`config.mk`:
```
export PLATFORM = asap7
export DESIGN_NAME = vec_tan
export DESIGN_NICKNAME = d
export VERILOG_FILES = /design/src/rtl/vec_tan.sv
export SDC_FILE = /design/constraint.sdc
export NUM_CORES = 1
export LEC_CHECK = 0
export BUFFER_PORTS_ARGS = -buffer_cell BUFx2_ASAP7_75t_R
export CAP_MARGIN = 10
export CORE_MARGIN = 1
export CORE_UTILIZATION = 35
export CORNER = WC
export CTS_BUF_LIST = BUFx16f_ASAP7_75t_R
export DETAILED_ROUTE_END_ITERATION = 16
export PLACE_DENSITY_LB_ADDON = 0.08
export SLEW_MARGIN = 15
export SYNTH_ARGS = -nofsm -noshare
export SYNTH_HDL_FRONTEND = slang
export SYNTH_SLANG_ARGS = --single-unit
```
`constraint.sdc`:
```
# times in ps, capacitances in fF
create_clock -name clk -period 535 [get_ports clk]
set_input_delay 26.75 -clock clk [delete_from_list [all_inputs] [get_ports clk]]
set_output_delay 26.75 -clock clk [all_outputs]
set_load 1 [all_outputs]
```
`src/rtl/vec_tan.sv`:
```
// vec_tan: signed (x,y) to sign-magnitude Q16.16 tan = y/x via a serial restoring divider.
// Optional VEC_TAN_ROUND_EN: 33 iterations with a round-half-up quotient.
module vec_tan #(
  parameter int IN_W = 16
) (
  input  logic            clk,
  input  logic            rst_n,
  input  logic            in_valid,
  output logic            in_ready,
  input  logic [IN_W-1:0] in_x,
  input  logic [IN_W-1:0] in_y,
  output logic            valid,
  output logic [31:0]     tan,
  output logic [1:0]      quadrant,
  output logic            div_zero,
  output logic            sat,
  output logic            busy
);

`ifdef VEC_TAN_ROUND_EN
  localparam int N = 33;
`else
  localparam int N = 32;
`endif

  typedef enum logic [1:0] {
    S_IDLE,
    S_DIV,
    S_DONE
  } state_t;

  state_t r_state;
  state_t w_next;

  logic [IN_W:0]   r_rem;
  logic [N-1:0]    r_dvd;
  logic [N-1:0]    r_quo;
  logic [5:0]      r_cnt;
  logic [IN_W-1:0] r_div;
  logic            r_yz;
  logic            r_xneg;
  logic            r_yneg;

  logic            r_valid;
  logic [31:0]     r_tan;
  logic [1:0]      r_quad;
  logic            r_dz;
  logic            r_sat;

  logic            w_xfer;
  logic            w_last;
  logic [IN_W-1:0] w_ax;
  logic [IN_W-1:0] w_ay;
  logic [31:0]     w_d32;
  logic [N-1:0]    w_dvd0;
  logic [IN_W+1:0] w_sub;
  logic            w_ge;
  logic [IN_W:0]   w_rem;
  logic            w_vz;
  logic            w_qsat;
  logic [30:0]     w_qlo;
  logic [30:0]     w_mag;
  logic            w_dz;
  logic            w_sat;

  assign w_xfer = in_valid & in_ready;
  assign w_last = (r_cnt == 6'(N - 1));

  // Unsigned magnitudes keep -2^(IN_W-1) exact.
  assign w_ax  = in_x[IN_W-1] ? ('0 - in_x) : in_x;
  assign w_ay  = in_y[IN_W-1] ? ('0 - in_y) : in_y;
  assign w_d32 = 32'(w_ay) << 16;

`ifdef VEC_TAN_ROUND_EN
  logic [32:0] w_qr;
  assign w_dvd0 = {w_d32, 1'b0};
  assign w_qr   = {1'b0, r_quo[N-1:1]} + 33'(r_quo[0]);
  assign w_qsat = w_qr[32] | w_qr[31];
  assign w_qlo  = w_qr[30:0];
`else
  assign w_dvd0 = w_d32;
  assign w_qsat = r_quo[31];
  assign w_qlo  = r_quo[30:0];
`endif

  // One restoring step: shift in the next dividend bit, subtract if it fits.
  assign w_sub = {r_rem, r_dvd[N-1]} - {2'b00, r_div};
  assign w_ge  = ~w_sub[IN_W+1];
  assign w_rem = w_ge ? w_sub[IN_W:0]
                      : {r_rem[IN_W-1:0], r_dvd[N-1]};

  assign w_vz = (r_div == '0);

  always_comb begin
    w_mag = w_qlo;
    w_dz  = 1'b0;
    w_sat = 1'b0;
    unique case (1'b1)
      w_vz: begin
        w_mag = r_yz ? '0 : '1;
        w_dz  = ~r_yz;
      end
      (!w_vz && w_qsat): begin
        w_mag = '1;
        w_sat = 1'b1;
      end
      default: ;
    endcase
  end

  always_ff @(posedge clk or negedge rst_n) begin
    if (!rst_n) r_state <= S_IDLE;
    else        r_state <= w_next;
  end

  always_comb begin
    w_next = r_state;
    unique case (r_state)
      S_IDLE:  if (w_xfer) w_next = S_DIV;
      S_DIV:   if (w_last) w_next = S_DONE;
      S_DONE:  w_next = S_IDLE;
      default: w_next = S_IDLE;
    endcase
  end

  always_comb begin
    in_ready = 1'b0;
    busy     = 1'b0;
    unique case (r_state)
      S_IDLE:  in_ready = 1'b1;
      S_DIV:   busy = 1'b1;
      S_DONE:  busy = 1'b1;
      default: ;
    endcase
  end

  always_ff @(posedge clk or negedge rst_n) begin
    if (!rst_n) begin
      r_rem  <= '0;
      r_dvd  <= '0;
      r_quo  <= '0;
      r_cnt  <= '0;
      r_div  <= '0;
      r_yz   <= 1'b0;
      r_xneg <= 1'b0;
      r_yneg <= 1'b0;
    end else if (r_state == S_IDLE) begin
      if (w_xfer) begin
        r_rem  <= '0;
        r_dvd  <= w_dvd0;
        r_quo  <= '0;
        r_cnt  <= '0;
        r_div  <= w_ax;
        r_yz   <= (w_ay == '0);
        r_xneg <= in_x[IN_W-1];
        r_yneg <= in_y[IN_W-1];
      end
    end else if (r_state == S_DIV) begin
      r_rem <= w_rem;
      r_dvd <= {r_dvd[N-2:0], 1'b0};
      r_quo <= {r_quo[N-2:0], w_ge};
      r_cnt <= r_cnt + 6'd1;
    end
  end

  // Results land as DONE exits, so valid coincides with the first IDLE cycle.
  always_ff @(posedge clk or negedge rst_n) begin
    if (!rst_n) begin
      r_valid <= 1'b0;
      r_tan   <= '0;
      r_quad  <= '0;
      r_dz    <= 1'b0;
      r_sat   <= 1'b0;
    end else begin
      r_valid <= (r_state == S_DONE);
      if (r_state == S_DONE) begin
        r_tan  <= {r_xneg ^ r_yneg, w_mag};
        r_quad <= {r_yneg, r_xneg ^ r_yneg};
        r_dz   <= w_dz;
        r_sat  <= w_sat;
      end
    end
  end

  assign valid    = r_valid;
  assign tan      = r_tan;
  assign quadrant = r_quad;
  assign div_zero = r_dz;
  assign sat      = r_sat;

endmodule
```
==> flow_metrics.py, run 1 <==
metrics = {
    "run_status": {
        "status": "finished, violations left",
        "violations": "setup timing",
    },
    "critical_path": {
        "path_common_cell": "MAJx2",
        "cp.required_ps": 582,
        "crit_type": "reg2reg",
        "slowest_stage": "DFFASRHQNx1",
        "critical_path_arrival_ps": 600,
        "critPathCaptureType": "flip-flop",
        "cp_max_fo": 15,
        "rrSetupSlack_ps": -17,
        "max_stage_delay_ps": 91,
        "path_cells": "INVx1 > AND2x2 > FAx1 > MAJx2 > MAJx2 > AO21x2 > AO221x1 > NOR2x2 > BUFx6f > OR3x1 > AO32x1",
        "critPathLaunchType": "flip-flop",
    },
    "place": {
        "port_buffers": 73,
        "place_congestion": 0.546,
        "placed_cells": 1052,
        "dp_hpwl_um": 1590,
        "post-place-ws_ps": -9.66,
    },
    "timing": {
        "setup_viol": 15,
        "drv_slew": 0,
        "fmax_ghz": 1.81,
        "maxSlewHeadroom_pct": 28.2,
        "hold_viol": 0,
        "finalSetupTns_ps": -190,
        "worst_pin_slew_ps": 230,
        "clock_skew_ps": 7.52,
        "period_needed_ps": 552,
        "period_share_pct": 103,
        "rsz0062_at_grt": "yes",
        "setup_ws_ps": -17.3,
    },
    "clocking": {
        "cts_root_buf": "BUFx16f",
        "clock-sinks": 128,
        "cts_buffers": 17,
        "clk_latency_ps": 84,
        "clock_path_buffers": 2,
        "cts_tree": "done",
        "cts-htree-levels": 4,
        "clkSlewWorstSetupHoldPaths_ps": 18,
    },
    "yosys": {
        "yosys_warnings": 1,
        "synth_cell_type_count": 35,
        "synth.most_common_cell": "DFFASRHQNx1",
        "ys_ff_latch": 128,
        "synth_xor_area_share_pct": 7.80,
        "synth.avg_cell_area_um2": 0.152,
        "seq_area_frac_synth_pct": 45.3,
        "synth_area_leader_cell": "DFFASRHQNx1",
        "async_reset_ff_share_pct": 100,
        "syn-cell-area_um2": 107,
        "ys.flop_type": "DFFASRHQNx1",
        "yosys.area_share.simple_pct": 11.5,
        "synthTopCellsByArea": "DFFASRHQNx1 45%, OAI21x1 6.9%, OA21x2 6.8%",
        "synthTopCellsByCount": "128 x DFFASRHQNx1, 74 x INVx1, 71 x OA21x2",
        "synth_comb_area_leader": "compound AO/OA/AOI/OAI gates",
        "synth_top_area_share_pct": 45.3,
        "synth-compound-area-share_pct": 27.9,
        "synthesis.instances": 706,
        "yosys.area_share.adder_pct": 0.925,
    },
    "floorplan": {
        "ios": 74,
        "chipWidth_um": 19.5,
        "dieArea_um2": 380,
        "start_util_pct": 35.6,
        "coreArea_um2": 301,
        "rows": 64,
        "dieHeight_um": 19.5,
    },
    "pwr": {
        "power_density_nw_per_um2": 11000,
        "worst_ir_drop_vdd_mv": 4.32,
        "leakagePower_uw": 1.38,
    },
    "final_layout": {
        "antenna_cells": 0,
        "nets": 1001,
        "syn_to_final_growth_pct": 24.8,
        "seqCellArea_um2": 48.5,
        "layout.cells.non_filler": 1106,
        "multi_input_area_um2": 52.0,
        "drive_gt1_share_pct": 39.7,
        "fillers": 1545,
    },
    "grt": {
        "m4_usage_pct": 2.10,
        "busiest_layer": "M2",
        "grt-ovfl-total": 0,
        "grtUsageTotal_pct": 7.20,
        "m3_usage_pct": 14.6,
        "grt_pass1_vias": 7242,
        "grt_pass1_wl_um": 3590,
        "grt_max_degree": 74,
        "grt_util_m2_pct": 17.0,
    },
    "routing": {
        "wl_per_cell_um": 1.99,
        "vias_per_cell": 6.75,
        "drtPass1Iterations": 4,
        "routed-via-count": 7471,
        "route.detailed.drc": 0,
        "postRouteAntennaNets": 0,
        "routed_wl_um": 2200,
        "drt_first_iter_violations": 140,
    },
    "run": {
        "cap_viol_max_count": 0,
    },
    "hold_path": {
        "holdCritPathClass": "in2reg",
    },
}
==> through the flow <==
step	hold slack [ps]	total power, µW	cell area [µm²]	utilization [%]
floorplan	-1.50	1060	113	-
global placement	72.2	1150	124	41.2
detailed placement	74.2	1160	124	41.2
CTS	0.866	1460	132	43.8
global route	7.28	1530	134	44.4
finish	2.96	1470	134	44.4
==> final cells by class <==
cell class / count / area share, %
multi-input combinational: 451 / 38.9
sequential: 128 / 36.3
timing repair buffer: 165 / 10.0
tie: 128 / 4.19
clock buffer: 17 / 4.08
tap: 128 / 2.79
inverter: 74 / 2.43
clock inverter: 15 / 1.33
==> cells by family after synthesis <==
family | after synthesis
compound gates | 256
xor+xnor | 52
fa+ha+maj | 7
buf+inv | 126
flops | 128
other cells | 1
simple gates | 136
==> sequential cells by signal, summed over array words and instances (netlist names) <==
register	flops
r_quo	32
tan	31
r_rem	17
r_div	16
r_dvd	16
r_cnt	6
quadrant	2
r_state	2
div_zero	1
r_xneg	1
r_yneg	1
r_yz	1
sat	1
valid	1
==> final timing paths <==
check,from,end,depth (start not counted)
hold / removal,in_x[1],r_div[1],4
hold reg to reg,r_dvd[23],r_dvd[23],1
setup reg to reg,r_div[0],r_rem[6],11
max in group asynchronous,rst_n,r_quo[1],3
setup / recovery,r_div[0],r_rem[6],11
min in group asynchronous,rst_n,tan[27],2
==> power by group <==
part	internal, µW	total [µW]	switching (µW)
sequential	317	396	78.5
clock	181	297	116
combinational	418	773	353
total	917	1470	548
==> critical path: cells and delay by family (launching register included) <==
kind	cells	cell delay (ps)
AOI/OAI and AO/OA	3	135
and+or+nand+nor	3	96
buffers and inverters	2	69
DFF	1	91
adders and majority gates	3	120
==> layer usage <==
| metal | part of all wire (%) | wire, µm | vias up |
|---|---|---|---|
| M2 | 42 | 926 | 4324 |
| M5 | 1.6 | 35 | 0 |
| M3 | 50 | 1100 | 265 |
| M4 | 6.2 | 137 | 35 |
| M1 | - | - | 2847 |
| M6 | 0 | 0 | 0 |
| M7 | 0 | 0 | - |
==> repair_timing <==
| item | CTS | global route |
|---|---|---|
| endpoints found under the hold margin | 51 | 0 |
| endpoints found under the setup margin | 13 | 48 |
| cloned | 0 | 4 |
| resized for setup | 0 | 12 |
| hold buffers | 7 | 0 |
| setup buffers | 1 | 10 |
| pin swaps | 0 | 3 |
==> layout by cell type (no fill, tap or decap), types with 31 or more instances in the layout <==
cell type    instances
INVx1               73
TIEHIx1            128
DFFASRHQNx1        128
XNOR2x2             39
OAI21x1             63
BUFx2              143
AO21x1              32
OAI22x1             31
AND2x2              32
OA21x2              71
No activity file was read; power rests on OpenSTA's default activity.
==> run 2, diff against run 1 <==
ABC_AREA = 1   (was default)
==> run 2 against run 1 <==
Effect of this change: core utilization fell by 2.6 points; setup slack gained 22 ps; critical path depth rose by 3; routed wire length up 1.4%; die area up 7.8%; non-clock buffer count fell by 26; the run now ends clean.
==> flow_metrics.py, run 2 <==
metrics = {
    "floorplan": {
        "ios": 74,
        "dieHeight_um": 20.2,
        "coreArea_um2": 329,
        "start_util_pct": 35.4,
        "rows": 67,
        "chipWidth_um": 20.2,
        "dieArea_um2": 410,
    },
    "hold_path": {
        "hp-start": "in_x[15]",
        "min_path_cells": 2,
        "min_to": "r_xneg",
        "holdCritPathClass": "in2reg",
    },
    "clocking": {
        "clkSlewWorstSetupHoldPaths_ps": 17,
        "clock_path_buffers": 2,
        "clk_latency_ps": 84,
        "clock-sinks": 128,
        "cts_buffers": 17,
        "cts_root_buf": "BUFx16f",
        "cts_tree": "done",
        "cts-htree-levels": 4,
    },
    "yosys": {
        "async_reset_ff_share_pct": 100,
        "yosys.area_share.adder_pct": 0.626,
        "seq_area_frac_synth_pct": 41.7,
        "synthTopCellsByCount": "144 x INVx1, 128 x DFFASRHQNx1, 83 x NAND2x1",
        "synth_area_leader_cell": "DFFASRHQNx1",
        "synth_comb_area_leader": "compound AO/OA/AOI/OAI gates",
        "synth_top_area_share_pct": 41.7,
        "synth_cell_type_count": 37,
        "yosys.area_share.simple_pct": 17.4,
        "synth_xor_area_share_pct": 5.97,
        "synth.most_common_cell": "INVx1",
        "synth-compound-area-share_pct": 23.4,
        "synthesis.instances": 855,
        "synth.avg_cell_area_um2": 0.136,
        "ys_ff_latch": 128,
        "yosys_warnings": 1,
        "ys.flop_type": "DFFASRHQNx1",
        "syn-cell-area_um2": 116,
        "synthTopCellsByArea": "DFFASRHQNx1 42%, OAI21x1 6.9%, NAND2x1 6.2%",
    },
    "grt": {
        "grt-ovfl-total": 0,
        "grt_pass1_vias": 7178,
        "grt_max_degree": 64,
        "grt_pass1_wl_um": 3600,
        "grtUsageTotal_pct": 6.85,
    },
    "critical_path": {
        "rr_endpoint": "r_rem[4]",
        "critical-path-top-delay-family": "simple AND/OR/NAND/NOR gates",
        "slowest_stage": "DFFASRHQNx1",
        "max_stage_delay_ps": 97,
        "path_cells": "INVx2 > NOR2x2 > FAx1 > INVx1 > NOR2x1 > OAI21x1 > OAI21x1 > NAND2x1 > NAND2x1 > OAI21x1 > NAND2x2 > BUFx6f > OAI21x1 > OAI21x1",
        "path_common_cell": "OAI21x1",
        "crit_type": "reg2reg",
        "cp_max_fo": 12,
        "rrSetupSlack_ps": 5,
        "worstRegToRegCells": 14,
        "r2r-start": "r_dvd[31]",
        "critPathCaptureType": "flip-flop",
        "cp.required_ps": 582,
        "critPathLaunchType": "flip-flop",
        "path_buf_inv": 3,
        "cp_num_cells": 14,
        "critical_path_arrival_ps": 577,
    },
    "final_layout": {
        "seqCellArea_um2": 48.5,
        "layout.cells.non_filler": 1211,
        "fillers": 1773,
        "antenna_cells": 0,
        "regMostFlops": "r_quo",
        "syn_to_final_growth_pct": 18.2,
        "largest_register_ff_count": 32,
        "multi_input_area_um2": 55.3,
        "nets": 1101,
        "layout_common_cells": "141 x INVx1, 128 x DFFASRHQNx1, 128 x TIEHIx1, 125 x BUFx2, 82 x NAND2x1",
        "layout_commonest_cell": "INVx1",
        "drive_gt1_share_pct": 26.7,
    },
    "run": {
        "cap_viol_max_count": 0,
    },
    "pwr": {
        "worst_ir_drop_vdd_mv": 3.34,
        "power_density_nw_per_um2": 10900,
        "leakagePower_uw": 1.37,
    },
    "timing": {
        "worst_pin_slew_ps": 265,
        "period_needed_ps": 530,
        "maxSlewHeadroom_pct": 17.0,
        "setup_viol": 0,
        "period_share_pct": 99.0,
        "rsz0062_at_grt": "yes",
        "fmax_ghz": 1.89,
        "clock_skew_ps": 7.88,
        "finalSetupTns_ps": 0,
        "hold_viol": 0,
        "drv_slew": 0,
    },
    "routing": {
        "wl_m2_um": 997,
        "postRouteAntennaNets": 0,
        "dr_wl_m4_um": 128,
        "wl_per_cell_um": 1.84,
        "drt_first_iter_violations": 210,
        "drtPass1Iterations": 4,
        "routed_wl_um": 2230,
        "route.m3.wl_um": 1070,
        "route.detailed.drc": 0,
        "routed-via-count": 7625,
        "vias_per_cell": 6.30,
    },
    "place": {
        "dp_hpwl_um": 1620,
        "port_buffers": 73,
        "placed_cells": 1154,
        "place_congestion": 0.529,
    },
    "run_status": {
        "status": "finished, final reports clean",
    },
}
-- run 2: cell types whose count changed after synthesis, moves of 25 or more --
| cell | change |
|---|---|
| INVx1 | +70 |
| NAND2x1 | +56 |
| NOR2x1 | +53 |
| OA21x2 | -51 |
| XNOR2x2 | -33 |
| AOI22x1 | +29 |
| OAI22x1 | -25 |
-- run 2: worst max path at each step --
stage,slack (ps),end,start
after global routing,-21,r_rem[4],r_dvd[31]
after CTS,0.6,r_rem[8],r_dvd[31]
final,5,r_rem[4],r_dvd[31]
after global placement,9,r_rem[13],r_dvd[31]
after floorplan,-11,r_rem[7],r_dvd[31]
after detailed placement,2,r_rem[14],r_dvd[31]
-- run 2: logic make-up after synthesis --
family / count (synthesis)
DFF: 128
and+or+nand+nor: 212
AOI/OAI and AO/OA: 238
xor gates and xnor gates: 43
other: 1
adders and majority gates: 5
buffers and inverters: 228
-- run 2: power breakdown --
group          switching [µW]  internal [µW]
clock                     111            179
combinational             435            404
sequential               57.7            314
-- run 2: cell type report --
cell class | instances | area share, %
tie | 128 | 4.07
sequential | 128 | 35.3
multi-input combinational | 498 | 40.2
clock inverter | 14 | 0.858
inverter | 153 | 5.01
tap | 134 | 2.84
timing repair buffer | 139 | 7.81
clock buffer | 17 | 3.96
-- run 2: routing by layer --
| metal | vias to the layer above | part of all wire, % | GRT usage (%) |
|---|---|---|---|
| M6 | 0 | 0 | 0 |
| M1 | 3028 | - | - |
| M2 | 4317 | 45 | 16.7 |
| M5 | 0 | 1.7 | 1.61 |
| M3 | 246 | 48 | 13.4 |
| M4 | 34 | 5.7 | 1.85 |
| M7 | - | 0 | 0 |
-- run 2: repair_timing --
action                                  CTS  global route
pin swaps                                 0             3
setup buffers                             1             9
cloned                                    0             1
gates resized for setup                   2             3
hold buffers                             15             0
endpoints found under the setup margin    5            17
hold endpoints to repair                 47             0
-- run 2: per-stage QoR --
stage               setup slack [ps]  power (µW)  hold slack, ps  instance area [µm²]  util (%)
detailed placement              2.46        1200            68.4                  129      39.2
CTS                            0.600        1500            5.28                  137      41.5
global route                   -21.3        1570            5.40                  138      41.8
floorplan                      -11.0        1120           -1.50                  122         -
global placement                9.43        1200            68.6                  129      39.2
finish                          5.15        1500            6.49                  138      41.8
==> run 3, diff against run 2 <==
BUFFER_PORTS_ARGS = default   (was -buffer_cell BUFx2_ASAP7_75t_R)
DONT_BUFFER_PORTS = 1   (was default)
==> run 3 against run 2 <==
Effect of this change: largest power group unchanged; register-to-register slack got worse by 2 ps; worst hold slack got worse by 3.2 ps; non-clock buffer count fell by 54; critical endpoint unchanged; die area did not move; clock power barely moved.
==> flow_metrics.py, run 3 (synthesis results as in run 2) <==
metrics = {
    "critical_path": {
        "worstRegToRegCells": 14,
        "critPathCaptureType": "flip-flop",
        "cp.required_ps": 580,
        "critPathLaunchType": "flip-flop",
        "crit_type": "reg2reg",
        "rr_endpoint": "r_rem[4]",
        "cp_max_fo": 7,
        "rrSetupSlack_ps": 3,
        "critical_path_arrival_ps": 578,
        "r2r-start": "r_dvd[31]",
    },
    "grt": {
        "grt_pass1_wl_um": 3660,
        "grt-ovfl-total": 0,
        "grt_max_degree": 129,
        "grtUsageTotal_pct": 6.99,
        "grt_pass1_vias": 7187,
    },
    "place": {
        "dp_hpwl_um": 1560,
        "placed_area_um2": 123,
        "port_buffers": 0,
        "place_congestion": 0.526,
    },
    "pwr": {
        "power_density_nw_per_um2": 11100,
        "swShare_pct": 40.3,
        "power_uw": 1490,
        "leakagePower_uw": 1.30,
        "p_int_uw": 887,
        "power_switching_uw": 600,
        "worst_ir_drop_vdd_mv": 4.20,
        "power_frac_seq_pct": 25.1,
        "combPwrFrac_pct": 55.6,
        "p_clk_share_pct": 19.4,
    },
    "timing": {
        "hold_viol": 0,
        "rsz0062_at_grt": "yes",
        "fmax_ghz": 1.88,
        "drv_slew": 0,
        "period_needed_ps": 532,
        "period_share_pct": 99.5,
        "worst_pin_slew_ps": 171,
        "maxSlewHeadroom_pct": 46.5,
        "setup_viol": 0,
        "clock_skew_ps": 7.50,
        "finalSetupTns_ps": 0,
    },
    "final_layout": {
        "layout_commonest_cell": "INVx1",
        "final_cell_area_um2": 135,
        "largest_register_ff_count": 32,
        "regMostFlops": "r_quo",
        "antenna_cells": 0,
        "syn_to_final_growth_pct": 15.5,
        "layout_common_cells": "141 x INVx1, 128 x DFFASRHQNx1, 128 x TIEHIx1, 83 x NAND2x1, 72 x BUFx2",
        "nets": 1047,
        "drive_gt1_share_pct": 22.8,
        "post-route-util_pct": 40.9,
    },
    "floorplan": {
        "coreArea_um2": 329,
        "ios": 74,
        "rows": 67,
        "dieArea_um2": 410,
        "start_util_pct": 35.4,
        "chipWidth_um": 20.2,
        "dieHeight_um": 20.2,
    },
    "clocking": {
        "clock_path_buffers": 2,
        "cts_tree": "done",
        "clock-sinks": 128,
        "cts_buffers": 17,
        "clk_latency_ps": 84,
        "cts-htree-levels": 4,
        "cts_root_buf": "BUFx16f",
        "clkSlewWorstSetupHoldPaths_ps": 17,
    },
    "routing": {
        "drt_first_iter_violations": 122,
        "drtPass1Iterations": 4,
        "routed_wl_um": 2270,
        "routed-via-count": 7538,
        "wl_m2_um": 1030,
        "route.detailed.drc": 0,
        "route.m3.wl_um": 1070,
        "wl_per_cell_um": 1.96,
        "dr_wl_m4_um": 130,
        "vias_per_cell": 6.52,
        "postRouteAntennaNets": 0,
    },
    "hold_path": {
        "holdCritPathClass": "in2reg",
        "min_path_cells": 3,
        "min_to": "r_dvd[24]",
        "hp-start": "in_y[8]",
    },
    "run_status": {
        "status": "finished, final reports clean",
    },
    "run": {
        "cap_viol_max_count": 0,
    },
}
run 3: area by class of cell:
cell class / count / area, µm²
Inverter: 153 / 6.91
Clock inverter: 14 / 1.34
Sequential cell: 128 / 48.5
Timing Repair Buffer: 85 / 7.58
Clock buffer: 17 / 5.45
Tap cell: 134 / 3.91
Multi-Input combinational cell: 498 / 55.3
Fill cell: 1732 / 195
Tie cell: 128 / 5.60
run 3: worst max-delay path by stage:
| stage | startpoint | endpoint | cells past startpoint |
|---|---|---|---|
| CTS | r_dvd[31] | r_rem[10] | 13 |
| floorplan | r_dvd[31] | r_rem[7] | 15 |
| finish | r_dvd[31] | r_rem[4] | 14 |
| global route | r_dvd[31] | r_rem[4] | 14 |
| global placement | r_dvd[31] | r_rem[0] | 14 |
| detailed placement | r_dvd[31] | r_rem[0] | 14 |
run 3: critical path: stages, from the launching register on:
cell         delay [ps]
DFFASRHQNx1          97
INVx2                26
NOR2x2               22
FAx1                 45
INVx1                26
NOR2x1               22
OAI21x1              22
OAI21x1              34
NAND2x1              21
NAND2x1              26
OAI21x1              25
NAND2x2              40
BUFx6f               42
OAI21x1              18
OAI21x1              24
run 3: what timing repair did:
item	CTS	global route
hold endpoints to repair	155	43
hold buffers	45	2
setup buffers	0	3
setup endpoints to repair	0	17
run 3: metal layers:
layer / vias up / share of wire, % / global-route usage, %
M6: 0 / 0 / 0
M3: 210 / 47 / 13.6
M1: 2924 / - / -
M2: 4364 / 45 / 16.8
M5: 2 / 1.8 / 1.55
M4: 38 / 5.7 / 2.25
M7: - / 0 / 0
run 3: power groups by stage:
stage	Combinational (µW)	Clock (µW)	Sequential, µW
after floorplan	749	0	376
after global placement	802	0	377
after detailed placement	804	0	376
after CTS	822	293	374
after global routing	879	302	379
final	827	288	373
run 3: per-stage QoR:
stage | hold slack, ps | worst slack [ps] | instances
floorplan | -1.50 | -11.0 | 982
global placement | 3.46 | 15.6 | 1073
detailed placement | 3.39 | 11.9 | 1073
CTS | 0.0153 | 8.37 | 1149
global route | 2.70 | -25.5 | 1157
finish | 3.25 | 2.77 | 1157
